--- src/rtl/cordic_pkg.sv ---
// Shared CORDIC definitions: default geometry, info-word bit positions and type.
// Used by cordic_pre, the iteration core and cordic_post.
package cordic_pkg;

  localparam int unsigned DW_DEF       = 16;  // gradient component width
  localparam int unsigned DW_DOT_DEF   = 4;   // fractional extension bits
  localparam int unsigned T_IR_NUM_DEF = 15;  // iteration-core latency

  localparam int unsigned INFO_W    = 3;
  localparam int unsigned INFO_XNEG = 2;
  localparam int unsigned INFO_YNEG = 1;
  localparam int unsigned INFO_SWAP = 0;

  // {x_neg, y_neg, swap} describing how the source vector was folded
  typedef logic [INFO_W-1:0] info_t;

endpackage

--- src/rtl/cordic_dly_line.sv ---
// Fixed-depth shift register with no enable, clocked every cycle.
// Ports:
//   clk, rst : clock, asynchronous active-high reset
//   din_i    : WIDTH-bit data in
//   dout_o   : din_i delayed DEPTH cycles (DEPTH >= 1)
module cordic_dly_line #(
  parameter int unsigned WIDTH = 1,
  parameter int unsigned DEPTH = 1
) (
  input  logic             clk,
  input  logic             rst,
  input  logic [WIDTH-1:0] din_i,
  output logic [WIDTH-1:0] dout_o
);

  logic [WIDTH-1:0] sr_q [DEPTH];

  // Shift chain; reset flushes every tap
  always_ff @(posedge clk or posedge rst) begin
    if (rst) begin
      for (int unsigned i = 0; i < DEPTH; i++) begin
        sr_q[i] <= '0;
      end
    end else begin
      sr_q[0] <= din_i;
      for (int unsigned i = 1; i < DEPTH; i++) begin
        sr_q[i] <= sr_q[i-1];
      end
    end
  end

  assign dout_o = sr_q[DEPTH-1];

endmodule

--- src/rtl/cordic_pre.sv ---
// CORDIC pre-processing: folds a signed (gx, gy) vector into the 0..45 degree
// octant, extends it with DW_DOT fractional bits and emits the fold info word,
// delayed so it lines up with the data entering cordic_post.
// Ports:
//   clk, rst             : clock, asynchronous active-high reset
//   din_vsync/din_hsync  : frame valid / data valid in
//   din_x, din_y         : signed gx, gy (DW bits)
//   dout_vsync/dout_hsync: syncs delayed 2 cycles
//   dout_x, dout_y       : folded major/minor magnitudes, DW+DW_DOT bits, 2 cycles
//   dout_info            : {x_neg, y_neg, swap}, 2+T_IR_NUM cycles
module cordic_pre
  import cordic_pkg::*;
#(
  parameter int unsigned DW       = DW_DEF,
  parameter int unsigned DW_DOT   = DW_DOT_DEF,
  parameter int unsigned T_IR_NUM = T_IR_NUM_DEF
) (
  input  logic                 clk,
  input  logic                 rst,
  input  logic                 din_vsync,
  input  logic                 din_hsync,
  input  logic [DW-1:0]        din_x,
  input  logic [DW-1:0]        din_y,
  output logic                 dout_vsync,
  output logic                 dout_hsync,
  output logic [DW+DW_DOT-1:0] dout_x,
  output logic [DW+DW_DOT-1:0] dout_y,
  output logic [INFO_W-1:0]    dout_info
);

  localparam int unsigned OW = DW + DW_DOT;

  // Stage 1: signs and magnitudes
  logic          xneg_d, xneg_q;
  logic          yneg_d, yneg_q;
  logic [DW-1:0] ax_d, ax_q;
  logic [DW-1:0] ay_d, ay_q;
  logic          hs1_q, vs1_q;

  // Stage 2: octant fold
  logic          swap_d;
  logic [OW-1:0] x2_d, x2_q;
  logic [OW-1:0] y2_d, y2_q;
  info_t         info_d, info_q;
  logic          hs2_q, vs2_q;

  // Non-valid slots are forced to zero so they carry no info downstream.
  // The negation wraps, so the most negative input becomes 2^(DW-1) unsigned.
  always_comb begin
    xneg_d = 1'b0;
    yneg_d = 1'b0;
    ax_d   = '0;
    ay_d   = '0;
    if (din_hsync) begin
      xneg_d = din_x[DW-1];
      yneg_d = din_y[DW-1];
      ax_d   = xneg_d ? (~din_x + DW'(1)) : din_x;
      ay_d   = yneg_d ? (~din_y + DW'(1)) : din_y;
    end
  end

  // Larger magnitude goes to x; ties keep the original order
  always_comb begin
    swap_d = (ay_q > ax_q);
    x2_d   = OW'(swap_d ? ay_q : ax_q) << DW_DOT;
    y2_d   = OW'(swap_d ? ax_q : ay_q) << DW_DOT;
    info_d            = '0;
    info_d[INFO_XNEG] = xneg_q;
    info_d[INFO_YNEG] = yneg_q;
    info_d[INFO_SWAP] = swap_d;
  end

  // Pipeline registers
  always_ff @(posedge clk or posedge rst) begin
    if (rst) begin
      xneg_q <= 1'b0;
      yneg_q <= 1'b0;
      ax_q   <= '0;
      ay_q   <= '0;
      hs1_q  <= 1'b0;
      vs1_q  <= 1'b0;
      x2_q   <= '0;
      y2_q   <= '0;
      info_q <= '0;
      hs2_q  <= 1'b0;
      vs2_q  <= 1'b0;
    end else begin
      xneg_q <= xneg_d;
      yneg_q <= yneg_d;
      ax_q   <= ax_d;
      ay_q   <= ay_d;
      hs1_q  <= din_hsync;
      vs1_q  <= din_vsync;
      x2_q   <= x2_d;
      y2_q   <= y2_d;
      info_q <= info_d;
      hs2_q  <= hs1_q;
      vs2_q  <= vs1_q;
    end
  end

  assign dout_x     = x2_q;
  assign dout_y     = y2_q;
  assign dout_hsync = hs2_q;
  assign dout_vsync = vs2_q;

  // Info rides alongside the iteration core so it meets cordic_post's input
  cordic_dly_line #(
    .WIDTH (INFO_W),
    .DEPTH (T_IR_NUM)
  ) u_info_dly (
    .clk    (clk),
    .rst    (rst),
    .din_i  (info_q),
    .dout_o (dout_info)
  );

endmodule
--- config.mk ---
export PLATFORM = asap7
export DESIGN_NAME = cordic_pre
export DESIGN_NICKNAME = d
export VERILOG_FILES = /design/src/rtl/cordic_pkg.sv /design/src/rtl/cordic_dly_line.sv /design/src/rtl/cordic_pre.sv
export SDC_FILE = /design/constraint.sdc
export NUM_CORES = 1
export LEC_CHECK = 0
export ABC_AREA = 1
export BUFFER_PORTS_ARGS = -buffer_cell BUFx4_ASAP7_75t_R
export CORE_ASPECT_RATIO = 0.5
export CORE_UTILIZATION = 59
export CORNER = TC
export CTS_CLUSTER_DIAMETER = 30
export DETAILED_ROUTE_END_ITERATION = 10
export GPL_ROUTABILITY_DRIVEN = 0
export HOLD_SLACK_MARGIN = 6.0
export PLACE_DENSITY = 0.84
export SYNTH_ARGS = -nofsm -noshare
export SYNTH_HDL_FRONTEND = slang
export SYNTH_SLANG_ARGS = --single-unit
export TNS_END_PERCENT = 50
--- constraint.sdc ---
# times in ps, capacitances in fF
create_clock -name clk -period 430 [get_ports clk]
set_input_delay 43 -clock clk [delete_from_list [all_inputs] [get_ports clk]]
set_output_delay 43 -clock clk [all_outputs]
set_load 0.5 [all_outputs]
=== Word-level counts from Yosys, hierarchy flattened ===
Cells that the tools add are included.

* Bits in writable memories: 0
* Bits in latches: 0
* Memories: 0
* Memory bits (read-only): 0
* Logic and storage cells: 39
* Bits in registers: 118

* Mux-type cells: 8
* Equality and inequality tests: 0
* Div/mod/pow operators: 0
* Magnitude comparators: 1
* Reductions and logical operators: 0
* Add/subtract/negate cells: 2
* Shifts and indexed selects: 0
* Bitwise gates (word level): 2
* Multipliers: 0

{| class="wikitable"
|+ Operators with widths
! kind !! number
|-
| 16-bit 2-to-1 mux || 6
|-
| 16-bit by 1-bit adder with 16-bit output, second input constant || 2
|-
| 16-bit NOT || 2
|-
| 16-bit > comparator || 1
|-
| 1-bit 2-to-1 mux || 2
|}

=== Logic depth before layout (Yosys ltp) ===
Gate-level depths: netlist of the first run.

* Depth after elaboration: 4
* Mapped depth: 11
* Gate-level depth less buffers: 10

=== Cells and area by module ===
From an unflattened synthesis of the first run, not the netlist that was laid out.

* Cells, all modules: 590
* Area total of the unflattened synthesis: 89.200 sq um

{| class="wikitable"
|+ By module, submodules not included
! module !! instances !! area each (sq um) !! cells each
|-
| cordic_pre || 1 || 68.526 || 495
|-
| cordic_dly_line || 1 || 20.674 || 95
|}

=== Least setup slack after synthesis of the first run ===
No wires, ideal clock.

* Path kind: register to register
* Start: reg ax_q[15]
* End: reg y2_q[7], in the netlist dout_y[7]
* Cell stages (with the launch flop): 11
* Setup slack: 114.8 ps
* Path buffers: 1
* Data required time: 407.3 ps
* Arrival time: 292.5 ps
* Cells stage by stage: DFFASRHQNx1 > XOR2x2 > NOR2x1 > AND2x2 > INVx2 > NOR2x1 > OAI21x1 > AOI21x1 > BUFx12f > NAND2x2 > NAND2x2

* Word-level cells in the longest chain between the ends: 2

{| class="wikitable"
|+ Ends and longest elaborated chain
! item !! line !! text
|-
| start: declaration || cordic_pre.sv:36 || <nowiki>logic [DW-1:0] ax_d, ax_q;</nowiki>
|-
| start signal: assignment || cordic_pre.sv:78 || <nowiki>ax_q <= '0;</nowiki>
|-
| start signal: assignment || cordic_pre.sv:90 || <nowiki>ax_q <= ax_d;</nowiki>
|-
| 16-bit > comparator || cordic_pre.sv:64 || <nowiki>swap_d = (ay_q > ax_q);</nowiki>
|-
| 16-bit 2-to-1 mux || cordic_pre.sv:66 || <nowiki>y2_d = OW'(swap_d ? ax_q : ay_q) << DW_DOT;</nowiki>
|-
| net y2_d[7] || cordic_pre.sv:43 || <nowiki>logic [OW-1:0] y2_d, y2_q;</nowiki>
|-
| end signal: assignment || cordic_pre.sv:95 || <nowiki>y2_q <= y2_d;</nowiki>
|-
| end: declaration || cordic_pre.sv:43 ||
|}

The timed path passes the listed nets, and every way through them passes these cells.

=== Final worst setup path of the first run ===
* Start: reg ax_q[15]
* End: reg x2_q[5], in the netlist dout_x[5]

* Word-level cells in the longest chain between the ends: 2

{| class="wikitable"
|+ Ends and longest elaborated chain
! item !! line !! text
|-
| 16-bit > comparator || cordic_pre.sv:64 ||
|-
| 16-bit 2-to-1 mux || cordic_pre.sv:65 || <nowiki>x2_d = OW'(swap_d ? ay_q : ax_q) << DW_DOT;</nowiki>
|-
| net x2_d[5] || cordic_pre.sv:42 || <nowiki>logic [OW-1:0] x2_d, x2_q;</nowiki>
|-
| end signal: assignment || cordic_pre.sv:82 || <nowiki>x2_q <= '0;</nowiki>
|-
| end signal: assignment || cordic_pre.sv:94 || <nowiki>x2_q <= x2_d;</nowiki>
|-
| end: declaration || cordic_pre.sv:42 ||
|}

The timed path passes the listed nets, and every way through them passes these cells.

==> results of run 1 <==
==> sequential cells by signal (all words and copies together) (netlist names) <==
register,count
ay_q,16
ax_q,16
dout_x,16
info_q,3
u_info_dly.sr_q,42
hs1_q,1
dout_y,16
xneg_q,1
vs1_q,1
u_info_dly.dout_o,3
dout_hsync,1
dout_vsync,1
yneg_q,1
==> cells by family after synthesis <==
| kind of cell | Yosys count |
|---|---|
| xor gates and xnor gates | 12 |
| DFF | 118 |
| AOI/OAI and AO/OA | 103 |
| other | 2 |
| and+or+nand+nor | 175 |
| adders and majority gates | 1 |
| buffers and inverters | 175 |
==> cell usage in the layout, fill, tap and decap left out, drive strengths merged <==
cell	instances
INV	158
XNOR2	4
AND2	12
BUF	137
XOR2	8
OAI22	1
NAND2	89
AO21	8
OAI21	56
TIEHI	118
DFFASRHQN	118
TIELO	8
AOI22	2
MAJ	1
NOR2	42
OR3	6
NAND3	9
AND4	2
NOR3	3
CKINVDC	4
AND3	12
AOI21	20
OA21	16
==> cell type report <==
class | count | area, sq um
Timing Repair Buffer | 117 | 10.82
Inverter | 150 | 6.692
Clock inverter | 12 | 2.158
Fill cell | 637 | 34.28
Multi-Input combinational cell | 291 | 33.78
Tie cell | 126 | 5.511
Sequential cell | 118 | 44.73
Clock buffer | 20 | 3.951
Tap cell | 62 | 1.808
==> power by group <==
group / switching [uW] / leakage [uW] / internal [uW]
Clock: 158 / 0.00754 / 208
Combinational: 112 / 0.0436 / 81.0
Sequential: 15.0 / 0.0193 / 280
Total: 285 / 0.0705 / 569
==> metrics by stage <==
| step | instances | hold WS (ps) |
|---|---|---|
| floorplan | 710 | 32.62 |
| global placement | 824 | 46.67 |
| detailed placement | 824 | 46.97 |
| CTS | 893 | 6.157 |
| global route | 896 | 6.072 |
| finish | 896 | 8.399 |
==> metal layers <==
layer	wire length [um]	vias up
M7	0	-
M6	2	0
M5	32	2
M4	150	42
M3	629	278
M2	545	2944
M1	-	2075
==> worst reg2reg max path, stage delays in order (launching register included) <==
cell	delay (ps)
DFFASRHQNx1	76
XOR2x2	47
NOR2x1	16
AND2x2	28
INVx2	12
NOR2x1	17
AOI21x1	51
BUFx6f	48
OAI21x1	24
NAND2x2	17
==> worst max-delay path by stage <==
stage,from,endpoint,slack [ps],depth (start not counted)
floorplan,rst,ax_q[0],71,1
global placement,ax_q[15],dout_x[6],82,9
detailed placement,ax_q[15],dout_y[10],75,9
CTS,ax_q[15],dout_y[10],73,9
global route,ax_q[15],dout_x[12],60,9
finish,ax_q[15],dout_x[5],72,9
==> timing repair <==
action / in CTS / in global routing
hold buffers: 37 / 3
gates resized for setup: 0 / 0
setup buffers: 0 / 0
hold endpoints to repair: 48 / 3
==> reports/results.txt, run 1 <==
Reg-to-Reg Start = ax_q[15]
Adder-Cell Fraction of Synth Area = 0.001497
Slowest cell on crit path = DFFASRHQNx1
Main combinational cell family by area after synthesis = simple AND/OR/NAND/NOR gates
Hold Path Stages = 4
Die area = 204.3 sq um
Leakage = 0.07047 uW
Final wirelength = 1360 um
Fin crit share = 0.8332
Setup CP Type = reg -> reg
Drt initial violations = 111
Setup_tns = 0 ps
Hold Violations, Final = 0
Pwr per Cell Area = 7804 nW/um^2
CTS sink cnt = 118
Core footprint = 143.7 sq um
CP bufs+invs = 2
Cell area after layout = 109.5 sq um
Share of cells above drive strength 1 = 0.3129
Crit path max fanout = 22
Final number of setup-violating endpoints = 0
DP HPWL = 1043 um
Worst vdd rail ir drop = 0.003155 V
IO Count = 81
Num rows = 31
First-pass GRT wire length = 2278 um
Max-slew violation count = 0
Largest net degree at the start of global routing = 56
Gr usage total = 0.08764
Highest Clock Rate = 2791 MHz
Max-cap violations = 0
GR Util M2 = 0.2178
Top Family by Delay on Critical Path = simple AND/OR/NAND/NOR gates
Synth-to-layout area growth = 24.87%
Vias in the first global route = 4957
Sequential share of the synthesized area = 0.5103
R2R Setup Slk = 72 ps
Min-Delay Path Class = in -> reg
Compound-Gate Fraction of Synth Area = 0.1327
GR M4 Demand/Resource = 0.03436
Commonest cells in the netlist = INVx1, DFFASRHQNx1, NAND2x2
Worst rel slew slack = 0.4118
Tot Pwr = 854.1 uW
Grt ovf = 0
Routed vias/inst = 5.961
Final min period = 358.3 ps
Critical Path Start Type = register
Top cell type's share of synthesized area = 0.5103
Skew final = 5.782 ps
Pre-antenna DRT Iters = 4
Xor and xnor area share after synthesis = 0.02196
Later-pin clock latency in the skew report = 82 ps
# DRC = 0
Grt M3 use = 0.1590
Placed Area = 100.4 sq um
Die Y = 10.62 um
Synthesized area per cell = 0.1496 sq um
Worst path most repeated cell = NOR2x1
Worst setup margin = 71.74 ps
Clock buffer depth = 2
Most frequent cell after synthesis = INVx1
Fin nets = 857
Initial Utilization = 0.6099
Clock Pin Slew Worst Setup and Hold Paths = 15 ps
Setup WS pre-CTS = 74.72 ps
Synth area leader = DFFASRHQNx1
Worst flop-to-flop path endpoint = dout_x[5]
Vias = 5341
Cell Chain, Critical Path = XOR2x2 -> NOR2x1 -> AND2x2 -> INVx2 -> NOR2x1 -> AOI21x1 -> BUFx6f -> OAI21x1 -> NAND2x2
Clock root buffer master = BUFx4
PortBufs = 72
Ant diodes = 0
Status = completed
CTS tree = done
Slew @ Worst Pin = 188.2 ps
Synth cell types = 29
Hold EP = ay_q[7]
Wire per inst = 1.518 um
WP data arrival = 418 ps
Critical Path RT = 490 ps
Synthesized area = 87.66 sq um
Chip width = 19.24 um
Yosys reg bits = 118
DRT antenna net count = 0
Primary FF master, synth = DFFASRHQNx1
Most used routing layer = M2
Async SR Flop Fraction = 1.000
Post-Route Utilization = 0.7615
Hold path startpoint = din_y[7]
CTS Buf Count = 17
Crit. End Element = register
Ranking of synthesized cells by area = DFFASRHQNx1, NAND2x2, OAI21x1
Syn. warnings = 1
R2R cell count = 9
Htree depth = 4
Simple logic cell fraction of the synthesized area = 0.2292
Unrepaired setup endpoints after global routing = false
Slowest stage delay, CP = 76 ps
Post-Synthesis Cells = 586
No activity file was read; power rests on OpenSTA's default activity.
==> run 2: changes to the inputs <==
- CORE_UTILIZATION: 59 -> 53
- PLACE_DENSITY: 0.84 -> 0.8
- clock period: 430 -> 300 ps (I/O delays scaled with it)
==> run 2 against run 1 <==
  * Die area is 9.6% higher
  * Largest cell class unchanged
  * Sequential cell count did not move
  * First-iteration DRC count rose by 40%
  * Register-to-register slack worse by 71 ps
  * Largest power group unchanged
  * Hold slack got worse by 1.2 ps
  * Via count grew 6.3%
==> reports/results.txt, run 2 (same netlist as run 1, synthesis figures left out) <==
Synth-to-layout area growth = 33.57%
Fin crit share = 0.9981
CTS sink cnt = 118
Initial Utilization = 0.5422
Largest Register = u_info_dly.sr_q
Pwr per Cell Area = 10810 nW/um^2
Clock Pin Slew Worst Setup and Hold Paths = 14 ps
Skew final = 4.597 ps
Final min period = 299.4 ps
Largest net degree at the start of global routing = 58
Crit. End Element = register
Clock root buffer master = BUFx4
First-pass GRT wire length = 2548 um
CTS tree = done
Slew @ Worst Pin = 140.6 ps
IO Count = 81
Share of cells above drive strength 1 = 0.3798
Filler cells = 731
Setup CP Type = reg -> reg
WP data arrival = 361 ps
Num rows = 33
Pre-antenna DRT Iters = 4
Commonest non-fill, non-tap cell in the layout = INVx1
Ant diodes = 0
Clock buffer depth = 2
Worst vdd rail ir drop = 0.004670 V
Fin cells = 985
Slowest stage delay, CP = 66 ps
Htree depth = 4
Crit path max fanout = 16
Routed vias/inst = 5.765
Number of flip-flops in the largest register = 42
Gr usage total = 0.08810
Fin nets = 944
Core footprint = 161.7 sq um
Highest Clock Rate = 3340 MHz
Cell Chain, Critical Path = BUFx3 -> XOR2x2 -> NOR2x1 -> AOI21x1 -> BUFx3 -> OAI21x1 -> AOI21x1 -> BUFx6f -> OAI21x1 -> NAND2x2
CP bufs+invs = 3
Final number of setup-violating endpoints = 0
Worst hold margin = 7.229 ps
Slowest cell on crit path = DFFASRHQNx1
Most frequent cells in the layout = INVx1, DFFASRHQNx1, TIEHIx1, BUFx2, BUFx4
Hold Violations, Final = 0
Grt ovf = 0
Max-cap violations = 0
Final wirelength = 1487 um
Drt initial violations = 155
Chip width = 20.19 um
Vias = 5679
Later-pin clock latency in the skew report = 82 ps
Critical Path Start Type = register
PortBufs = 72
Critical Path RT = 362 ps
Worst rel slew slack = 0.5606
CTS Buf Count = 17
DP HPWL = 1084 um
Status = completed
Vias in the first global route = 5520
Max-slew violation count = 0
Top Family by Delay on Critical Path = buffers and inverters
Min-Delay Path Class = in -> async
Leakage = 0.08197 uW
Die area = 224.0 sq um
DRT antenna net count = 0
Die Y = 11.09 um
Unrepaired setup endpoints after global routing = true
# DRC = 0
Placed insts = 877
Wire per inst = 1.510 um
==> run 2: timing repair <==
| item | 4_1_cts | 5_1_grt |
|---|---|---|
| resized for setup | 2 | 6 |
| pin swaps | 1 | 9 |
| hold buffers | 71 | 3 |
| setup buffers | 1 | 0 |
| hold endpoints to repair | 65 | 3 |
| setup endpoints to repair | 6 | 30 |
| gates cloned | 2 | 1 |
==> run 2: path summary, 6_finish.rpt <==
kind	depth (start not counted)	start	slack, ps	end
min in group clk	4	din_hsync	11	ax_q[13]
setup reg to reg	10	ay_q[3]	0.6	dout_y[12]
hold / removal	4	rst	7	u_info_dly.sr_q[10]
setup / recovery	10	ay_q[3]	0.6	dout_y[12]
max in group asynchronous	5	rst	178	ay_q[0]
hold reg to reg	1	u_info_dly.sr_q[43]	43	u_info_dly.sr_q[40]
==> run 2: worst reg2reg max path: stages (launching register included) <==
cell,delay (ps)
DFFASRHQNx1,66
BUFx3,28
XOR2x2,33
NOR2x1,12
AOI21x1,17
BUFx3,21
OAI21x1,10
AOI21x1,22
BUFx6f,33
OAI21x1,20
NAND2x2,15
==> run 2: per-layer routing <==
metal,routed length (um),global-route usage
M7,0,0
M6,0,0
M5,44,0.02500
M4,146,0.02961
M3,737,0.1741
M2,559,0.2043
==> run 2: layout make-up <==
type                            count  area (sq um)  share of cell area
Sequential cell                   118         44.73              0.3821
Multi-Input combinational cell    291         33.96              0.2900
Timing Repair Buffer              204         19.22              0.1641
Inverter                          150         6.721             0.05741
Tie cell                          126         5.511             0.04707
Clock buffer                       25         4.578             0.03910
Tap cell                           66         1.925             0.01644
Clock inverter                      5        0.4374            0.003736
==> run 2: per-stage QoR <==
stage | utilization | setup WS (ps) | cell area, sq um | power [uW] | setup TNS (ps)
after floorplan | - | -15.24 | 93.09 | 640.5 | -418.5
after global placement | 0.6521 | 8.519 | 105.4 | 724.1 | 0
after detailed placement | 0.6521 | 2.574 | 105.4 | 729.7 | 0
after CTS | 0.7203 | 1.298 | 116.5 | 1263 | 0
after global routing | 0.7242 | -8.569 | 117.1 | 1304 | -172.4
final | 0.7242 | 0.5577 | 117.1 | 1265 | 0
==> run 2: report_power, final <==
part | leakage [uW] | total [uW] | switching (uW) | internal (uW)
clock | 0.00721 | 506 | 189 | 316
sequential | 0.0193 | 421 | 19.3 | 402
combinational | 0.0554 | 339 | 177 | 162
==> run 3: changes to the inputs <==
- CORE_UTILIZATION: 53 -> 59
- PLACE_DENSITY: 0.8 -> 0.84
- RECOVER_POWER: not set -> 25
- clock period: 300 -> 280 ps (I/O delays scaled with it)
==> run 3 against run 2 <==
  * Register-to-register slack worse by 27 ps
  * Largest cell class unchanged
  * The flow now finishes with violations (setup timing)
  * Setup slack worse by 27 ps
  * Highest routed layer unchanged
  * Largest power group unchanged
  * Critical path type unchanged
  * Power grew 5.4%
  * Utilization increased by 9.3 points
  * Count of clock-buffer cells in the layout down 7
  * Sequential cell count is the same
==> reports/results.txt, run 3 (same netlist as run 1, synthesis figures left out) <==
Status = finished with violations
Violations in the final reports = setup timing
Grt ovf = 0
Worst rel slew slack = 0.1006
Worst setup margin = -26.23 ps
Most frequent cells in the layout = INVx1, DFFASRHQNx1, TIEHIx1, BUFx2, BUFx4
Fin crit share = 1.094
Initial Utilization = 0.6099
IO Count = 81
GR M4 Demand/Resource = 0.03166
Later-pin clock latency in the skew report = 84 ps
Pwr per Cell Area = 11350 nW/um^2
Final min period = 306.2 ps
Setup CP Type = reg -> reg
Vias in the first global route = 5693
Final wirelength = 1558 um
Min-Delay Path Class = in -> reg
Crit. End Element = register
Wire per inst = 1.560 um
Slowest stage delay, CP = 66 ps
Top Family by Delay on Critical Path = simple AND/OR/NAND/NOR gates
Vias = 5876
Drt initial violations = 158
GR Util M2 = 0.2313
Clock buffer depth = 2
Num rows = 31
Post-Route Utilization = 0.8176
Core footprint = 143.7 sq um
Die area = 204.3 sq um
Gr usage total = 0.1008
Leakage = 0.08135 uW
CP bufs+invs = 1
Number of flip-flops in the largest register = 42
DRT antenna net count = 0
Share of cells above drive strength 1 = 0.3885
Worst path most repeated cell = NAND2x2
Clock Pin Slew Worst Setup and Hold Paths = 15 ps
Max-cap violations = 0
Most used routing layer = M2
Clock root buffer master = BUFx4
Critical Path RT = 343 ps
Unrepaired setup endpoints after global routing = true
Ant diodes = 0
Htree depth = 4
Worst vdd rail ir drop = 0.004444 V
Commonest non-fill, non-tap cell in the layout = INVx1
Largest net degree at the start of global routing = 64
Chip width = 19.24 um
Largest Register = u_info_dly.sr_q
Highest Clock Rate = 3266 MHz
CTS tree = done
Pre-antenna DRT Iters = 4
Critical Path Start Type = register
Slew @ Worst Pin = 287.8 ps
Routed vias/inst = 5.882
Hold Violations, Final = 0
Fin nets = 960
DP HPWL = 1109 um
Skew final = 6.380 ps
First-pass GRT wire length = 2622 um
Slowest cell on crit path = DFFASRHQNx1
Grt M3 use = 0.2032
Die Y = 10.62 um
PortBufs = 72
# DRC = 0
Final number of setup-violating endpoints = 30
CTS sink cnt = 118
Setup_tns = -547.5 ps
Synth-to-layout area growth = 34.07%
Cell Chain, Critical Path = XNOR2x2 -> NAND2x1 -> NOR3x1 -> NAND2x2 -> NOR2x2 -> AOI21x1 -> BUFx10 -> NAND2x2 -> NAND2x2
WP data arrival = 369 ps
CTS Buf Count = 17
Max-slew violation count = 0
Crit path max fanout = 12
run 3: cell count changes in the layout (fill, tap and decap cells not counted), moves of 2 or more:
cell,previous run,this run
BUFx10,22,19
BUFx16f,2,0
BUFx2,77,85
BUFx3,47,59
BUFx6f,6,2
CKINVDCx5p33,0,3
INVx4,3,1
INVx5,1,3
INVx6,0,2
run 3: final timing paths:
path | startpoint | depth (start not counted) | slack [ps] | to
max | ay_q[11] | 9 | -26 | dout_x[8]
min | din_y[2] | 5 | 8 | ay_q[2]
max reg2reg | ay_q[11] | 9 | -26 | dout_x[8]
min reg2reg | u_info_dly.sr_q[39] | 1 | 42 | u_info_dly.sr_q[36]
max in group asynchronous | rst | 5 | 125 | info_q[2]
min in group asynchronous | rst | 5 | 38 | dout_vsync
run 3: routing by layer:
layer  vias up  routed length, um
M1        2281                  -
M2        3197                576
M3         356                778
M4          42                171
M5           0                 32
M6           0                  0
M7           -                  0
run 3: tightest hold or removal path, cell delays in order:
cell and delay, ps:
BUFx2 15, BUFx4 24, INVx1 14, OAI21x1 9, AND3x1 16
run 3: final cells by class:
type | instances | area, sq um
clock buffers | 18 | 3.572
clock inverters | 14 | 2.027
multi-input cells | 291 | 33.78
flip-flops and latches | 118 | 44.73
fillers | 575 | 26.21
well taps | 62 | 1.808
tie cells | 126 | 5.511
repair buffers | 220 | 19.41
inverters | 150 | 6.678
run 3: power breakdown:
part	internal, uW	switching (uW)	total [uW]
combinational	158	187	346
sequential	430	20.8	451
clock	293	243	537
total	882	452	1330
run 3: timing repair:
action,in CTS,in global routing
endpoints found under the setup margin,30,31
hold endpoints to repair,59,0
pin swaps,0,3
hold buffers,83,0
setup buffers,0,0
gates resized for setup,1,0
run 3: through the flow:
step / area, sq um / hold slack [ps] / setup WS [ps] / total power (uW) / cells
after floorplan: 93.09 / 17.62 / -35.24 / 686.2 / 710
after global placement: 106.0 / 40.61 / -13.67 / 776.7 / 884
after detailed placement: 106.0 / 40.69 / -18.01 / 783.1 / 884
after CTS: 117.7 / 6.530 / -22.04 / 1337 / 999
after global routing: 117.5 / 6.228 / -34.39 / 1375 / 999
final: 117.5 / 8.159 / -26.23 / 1333 / 999
